<file path="config.mk">
export PLATFORM = ihp-sg13g2
export DESIGN_NAME = match_reporter
export DESIGN_NICKNAME = d
export VERILOG_FILES = /design/src/rtl/match_reporter.sv
export SDC_FILE = /design/constraint.sdc
export NUM_CORES = 2
export LEC_CHECK = 0
export ABC_AREA = 1
export BUFFER_PORTS_ARGS = -buffer_cell sg13g2_buf_1
export CORE_MARGIN = 22
export CORE_UTILIZATION = 36
export CTS_BUF_LIST = sg13g2_buf_4
export DETAILED_ROUTE_END_ITERATION = 10
export GPL_ROUTABILITY_DRIVEN = 0
export PLACE_DENSITY = 0.6
export SYNTH_ARGS = -nofsm -noshare
export SYNTH_HDL_FRONTEND = slang
export SYNTH_SLANG_ARGS = --single-unit
</file>
<file path="constraint.sdc">
create_clock -name CLK -period 2 [get_ports CLK]
set_input_delay 0.1 -clock CLK [delete_from_list [all_inputs] [get_ports CLK]]
set_output_delay 0.1 -clock CLK [all_outputs]
set_load 0.01 [all_outputs]
</file>
<file path="src/rtl/match_reporter.sv">
// Captures the first matching candidate from the hash-lane array and reports it
// once over an 8N1 UART as uppercase hex followed by CR LF.
module match_reporter #(
  parameter int LANES        = 10,
  parameter int LANE_BITS    = 4,
  parameter int COUNT_W      = 29,
  parameter int PIPE_LATENCY = 64,
  parameter int CLKS_PER_BIT = 868
) (
  input  logic                           CLK,
  input  logic                           reset,
  input  logic [LANES-1:0]               found,
  input  logic [COUNT_W-1:0]             count,
  output logic [COUNT_W+LANE_BITS-1:0]   result,
  output logic                           result_valid,
  output logic                           multi_hit,
  output logic                           overrun,
  output logic                           busy,
  output logic                           tx
);

  // state | meaning
  // IDLE  | line idle (tx high), waiting for a capture
  // START | start bit (tx low) of the current byte
  // DATA  | eight data bits, LSB first
  // STOP  | stop bit (tx high); then next byte or back to IDLE
  localparam logic [1:0] IDLE  = 2'd0;
  localparam logic [1:0] START = 2'd1;
  localparam logic [1:0] DATA  = 2'd2;
  localparam logic [1:0] STOP  = 2'd3;

  localparam int RES_W      = COUNT_W + LANE_BITS;
  localparam int HEX_DIGITS = (RES_W + 3) / 4;
  localparam int PAD_W      = 4 * HEX_DIGITS;
  localparam int NBYTES     = HEX_DIGITS + 2;
  localparam int BYTE_W     = $clog2(NBYTES);
  localparam int TMR_W      = $clog2(CLKS_PER_BIT);
  localparam int WARM_W     = $clog2(PIPE_LATENCY + 1);

  localparam logic [TMR_W-1:0] BIT_LOAD = TMR_W'(CLKS_PER_BIT - 1);

  logic [COUNT_W-1:0]   delay_line [PIPE_LATENCY];
  logic [COUNT_W-1:0]   tail;
  logic [WARM_W-1:0]    warm_cnt;
  logic                 warm_done;
  logic [LANE_BITS-1:0] hit_idx;
  logic                 any_hit;
  logic                 multi;
  logic                 capture;

  logic [1:0]           state;
  logic [TMR_W-1:0]     bit_tmr;
  logic [2:0]           bit_idx;
  logic [BYTE_W-1:0]    byte_idx;
  logic [PAD_W-1:0]     padded;
  logic [3:0]           nib;
  logic [7:0]           tx_byte;

  // The tail is the counter value that produced this cycle's found flags.
  always_ff @(posedge CLK) begin
    if (reset) begin
      for (int i = 0; i < PIPE_LATENCY; i++) delay_line[i] <= '0;
    end else begin
      delay_line[0] <= count;
      for (int i = 1; i < PIPE_LATENCY; i++) delay_line[i] <= delay_line[i-1];
    end
  end

  assign tail = delay_line[PIPE_LATENCY-1];

  always_ff @(posedge CLK) begin
    if (reset) begin
      warm_cnt <= '0;
    end else if (!warm_done) begin
      warm_cnt <= warm_cnt + WARM_W'(1);
    end
  end

  assign warm_done = (warm_cnt == WARM_W'(PIPE_LATENCY));

  always_comb begin
    hit_idx = '0;
    for (int i = LANES - 1; i >= 0; i--) begin
      if (found[i]) hit_idx = LANE_BITS'(i);
    end
  end

  assign any_hit = |found;
  assign multi   = |(found & (found - LANES'(1)));
  assign capture = any_hit && warm_done && !result_valid;

  always_ff @(posedge CLK) begin
    if (reset) begin
      result       <= '0;
      result_valid <= 1'b0;
      multi_hit    <= 1'b0;
      overrun      <= 1'b0;
    end else begin
      if (capture) begin
        result       <= {tail, hit_idx};
        result_valid <= 1'b1;
        multi_hit    <= multi;
      end
      if (any_hit && (result_valid || busy)) overrun <= 1'b1;
    end
  end

  assign padded = PAD_W'(result);

  always_comb begin
    nib     = 4'h0;
    tx_byte = 8'h0A;
    if (byte_idx < BYTE_W'(HEX_DIGITS)) begin
      nib     = 4'(padded >> (4 * (HEX_DIGITS - 1 - int'(byte_idx))));
      tx_byte = (nib < 4'd10) ? (8'h30 + {4'h0, nib}) : (8'h37 + {4'h0, nib});
    end else if (byte_idx == BYTE_W'(HEX_DIGITS)) begin
      tx_byte = 8'h0D;
    end
  end

  // tx is registered and updated on the same edge the state changes.
  always_ff @(posedge CLK) begin
    if (reset) begin
      state    <= IDLE;
      bit_tmr  <= '0;
      bit_idx  <= '0;
      byte_idx <= '0;
      tx       <= 1'b1;
    end else begin
      case (state)
        IDLE: begin
          tx <= 1'b1;
          if (capture) begin
            state    <= START;
            bit_tmr  <= BIT_LOAD;
            byte_idx <= '0;
            tx       <= 1'b0;
          end
        end
        START: begin
          if (bit_tmr == '0) begin
            state   <= DATA;
            bit_tmr <= BIT_LOAD;
            bit_idx <= '0;
            tx      <= tx_byte[0];
          end else begin
            bit_tmr <= bit_tmr - TMR_W'(1);
          end
        end
        DATA: begin
          if (bit_tmr == '0) begin
            bit_tmr <= BIT_LOAD;
            if (bit_idx == 3'd7) begin
              state <= STOP;
              tx    <= 1'b1;
            end else begin
              bit_idx <= bit_idx + 3'd1;
              tx      <= tx_byte[bit_idx + 3'd1];
            end
          end else begin
            bit_tmr <= bit_tmr - TMR_W'(1);
          end
        end
        default: begin
          if (bit_tmr == '0) begin
            if (byte_idx == BYTE_W'(NBYTES - 1)) begin
              state <= IDLE;
              tx    <= 1'b1;
            end else begin
              state    <= START;
              bit_tmr  <= BIT_LOAD;
              byte_idx <= byte_idx + BYTE_W'(1);
              tx       <= 1'b0;
            end
          end else begin
            bit_tmr <= bit_tmr - TMR_W'(1);
          end
        end
      endcase
    end
  end

  assign busy = (state != IDLE);

endmodule

</file>
==> metrics <==
CTS tree=done; initial antenna violation count=1; type of the worst setup path=input pin to flop; Max VDD drop=about 5.8 mV; DR pass1 iterations=4; maxcap violations=0; vias in the first global route=around 33000; H-Tree Depth=6; Leak=approximately 12000 nW; hold slack=192 ps; vias per inst=4.15; Clock Sinks=~1900; top cells by area, synth=dfrbpq_1, nor2b_1, buf_1; post-synth top area cell=dfrbpq_1; synthesized netlist cell count=~4400; synthesis-to-finish area growth=21.9%; final hold vios=0; hpwl dp=around 75000 µm; register bit count reported by yosys=approximately 1900; multi-input combinational cell area=roughly 20000 µm²; Slew @ Worst Pin=498 ps; final net count=about 7100; min Tclk post-route=2080 ps; io pins=between 70 and 80; Metal3 Wirelength=roughly 46000 µm; CTS Buf Count=414; Die H=611 µm; final slew viol count=0; CORE AREA=around 320000 µm²; Worst Path Max Fanout=7; worst hold path class=input pin to flop; syn avg cell area=about 26 µm²; final WL=around 120000 µm; Setup crit start kind=input pin; register area=~94000 µm²; crit path capture type=flop; Post-Syn Area=around 120000 µm²; Clock transition at path regs=roughly 40 ps; PwrDens=~510 nW/µm²; TAP cells=0; Port Buffers=between 70 and 80; YS warnings=2; sequential-to-total area share from yosys stat=0.811; Power Total=roughly 70 mW; Synth cell types=32; Metal4 routed WL=roughly 800 µm; setup ws final=-81.3 ps; wire per inst=between 15 and 20 µm; violated checks=max-fanout violations, negative setup slack; clock root cell=buf_4; CP startpoint=found[2]; Top FF cell, synth=dfrbpq_1; fillers=roughly 18000; Die Span X=about 600 µm; Synth top cells by count=dfrbpq_1, nor2b_1, buf_1, inv_1, a21oi_1; Worst Skew=about 18 ps; DRC viols=0; Vias=just over 30000; die footprint=374000 µm²; sum of routed wire segments on Metal2=70500 µm; final period utilization=1.04; reg2reg start=warm_cnt[2]$_SDFFE_PP0N_; Hold Crit Start=found[7]; Final setup viols=2; share of cells above drive strength 1=0.0859; RSZ-0062 raised after global routing=false; worst skew pair latency=around 690 ps; largest net degree at the start of global routing=17; most numerous cell in the Yosys netlist=dfrbpq_1; Site Rows=approximately 150; Bufs on Longest Clock Path=4; 1st-iter DRT viols=904; remaining antenna violation count=0; slew margin rel.=0.801; max-fanout violation count=1; Fmax=roughly 0.48 GHz; Initial Util=0.363; worst path arrival time=2620 ps; global-route wire length before repair=around 200000 µm; Yosys top cell area share=0.811; top sig layer=Metal4; Critical Path RT=2540 ps; status=complete, but fails checks; GRT Total Usage=0.0412; grt total ovfl=0
[critical path: stages]
cell           delay [ps]
dlygate4sd3_1         380
buf_1                 100
dlygate4sd3_1         400
nor2_2                 90
nor2b_2               160
inv_2                  50
nor2_2                 90
nand3_1               120
nand2_1               140
buf_1                 210
buf_1                 220
a21oi_1                70
dlygate4sd3_1         400
nor3_1                100
[state kept, by name, indices dropped and copies added, names as in the netlist]
register and flops:
bit_idx 3, bit_tmr 10, byte_idx 4, delay_line 1856, multi_hit 1, overrun 1, result 33, result_valid 1
state 2, tx 1, warm_cnt 7
[power by group]
group	internal, mW	switching, mW
clock	8.59	8.75
combinational	0.715	1.54
sequential	52.1	0.0908
total	61.4	10.4
[repair_timing]
action,in CTS,in global routing
hold buffers,85,0
hold endpoints to repair,45,0
setup buffers,0,2
endpoints found under the setup margin,0,2
resized for setup,0,0
[stage by stage]
step	instances	setup WS, ps	TNS, ps	area (µm²)	utilization
detailed placement	6579	-257	-11960	132000	0.414
CTS	7286	28.9	0	141000	0.442
floorplan	6326	594	0	130000	-
global placement	6566	228	0	132000	0.414
finish	7288	-81.3	-105	141000	0.442
global route	7287	28.2	0	141000	0.442
[metal layers]
metal	track usage	vias to the layer above
Metal1	-	18900
Metal2	0.108	11200
Metal3	0.0615	153
Metal4	0.0000881	0
Metal5	0	-
[cells by family after synthesis]
family                    after synthesis  share of synthesized area
buffers and inverters                 318                     0.0198
DFF                                  1919                      0.811
xor gates and xnor gates                2                   0.000250
AOI/OAI and AO/OA                     129                     0.0103
other                                   1                  0.0000626
and+or+nand+nor                      2039                      0.159
[final cells by class]
class	count	share of cell area
antenna	1	0.0000385
clock buffer	453	0.0465
clock inverter	169	0.00704
inverter	86	0.00351
multi-input combinational	2170	0.139
sequential	1919	0.665
tie	1919	0.0986
timing repair buffer	571	0.0400
[layout by cell type (no fill, tap or decap), drive strengths merged, types with 3 or more instances in the layout]
| cell type | count |
|---|---|
| nand2b | 4 |
| nor2b | 1863 |
| nand4 | 3 |
| nor4 | 3 |
| nand3 | 21 |
| nand2 | 71 |
| buf | 940 |
| tiehi | 1919 |
| nor2 | 56 |
| a22oi | 3 |
| nor3 | 16 |
| o21ai | 58 |
| a21oi | 66 |
| dfrbpq | 1919 |
| dlygate4sd3 | 84 |
| inv | 255 |
[worst paths after layout]
kind                                  end  slack (ps)  cells past startpoint
max                result[2]$_SDFFE_PP0P_         -80                     14
min                multi_hit$_SDFFE_PP0P_         190                      6
max reg2reg        result[2]$_SDFFE_PP0P_         190                     10
min reg2reg  delay_line[59][6]$_SDFF_PP0_         240                      1
No activity file was read; power rests on OpenSTA's default activity.
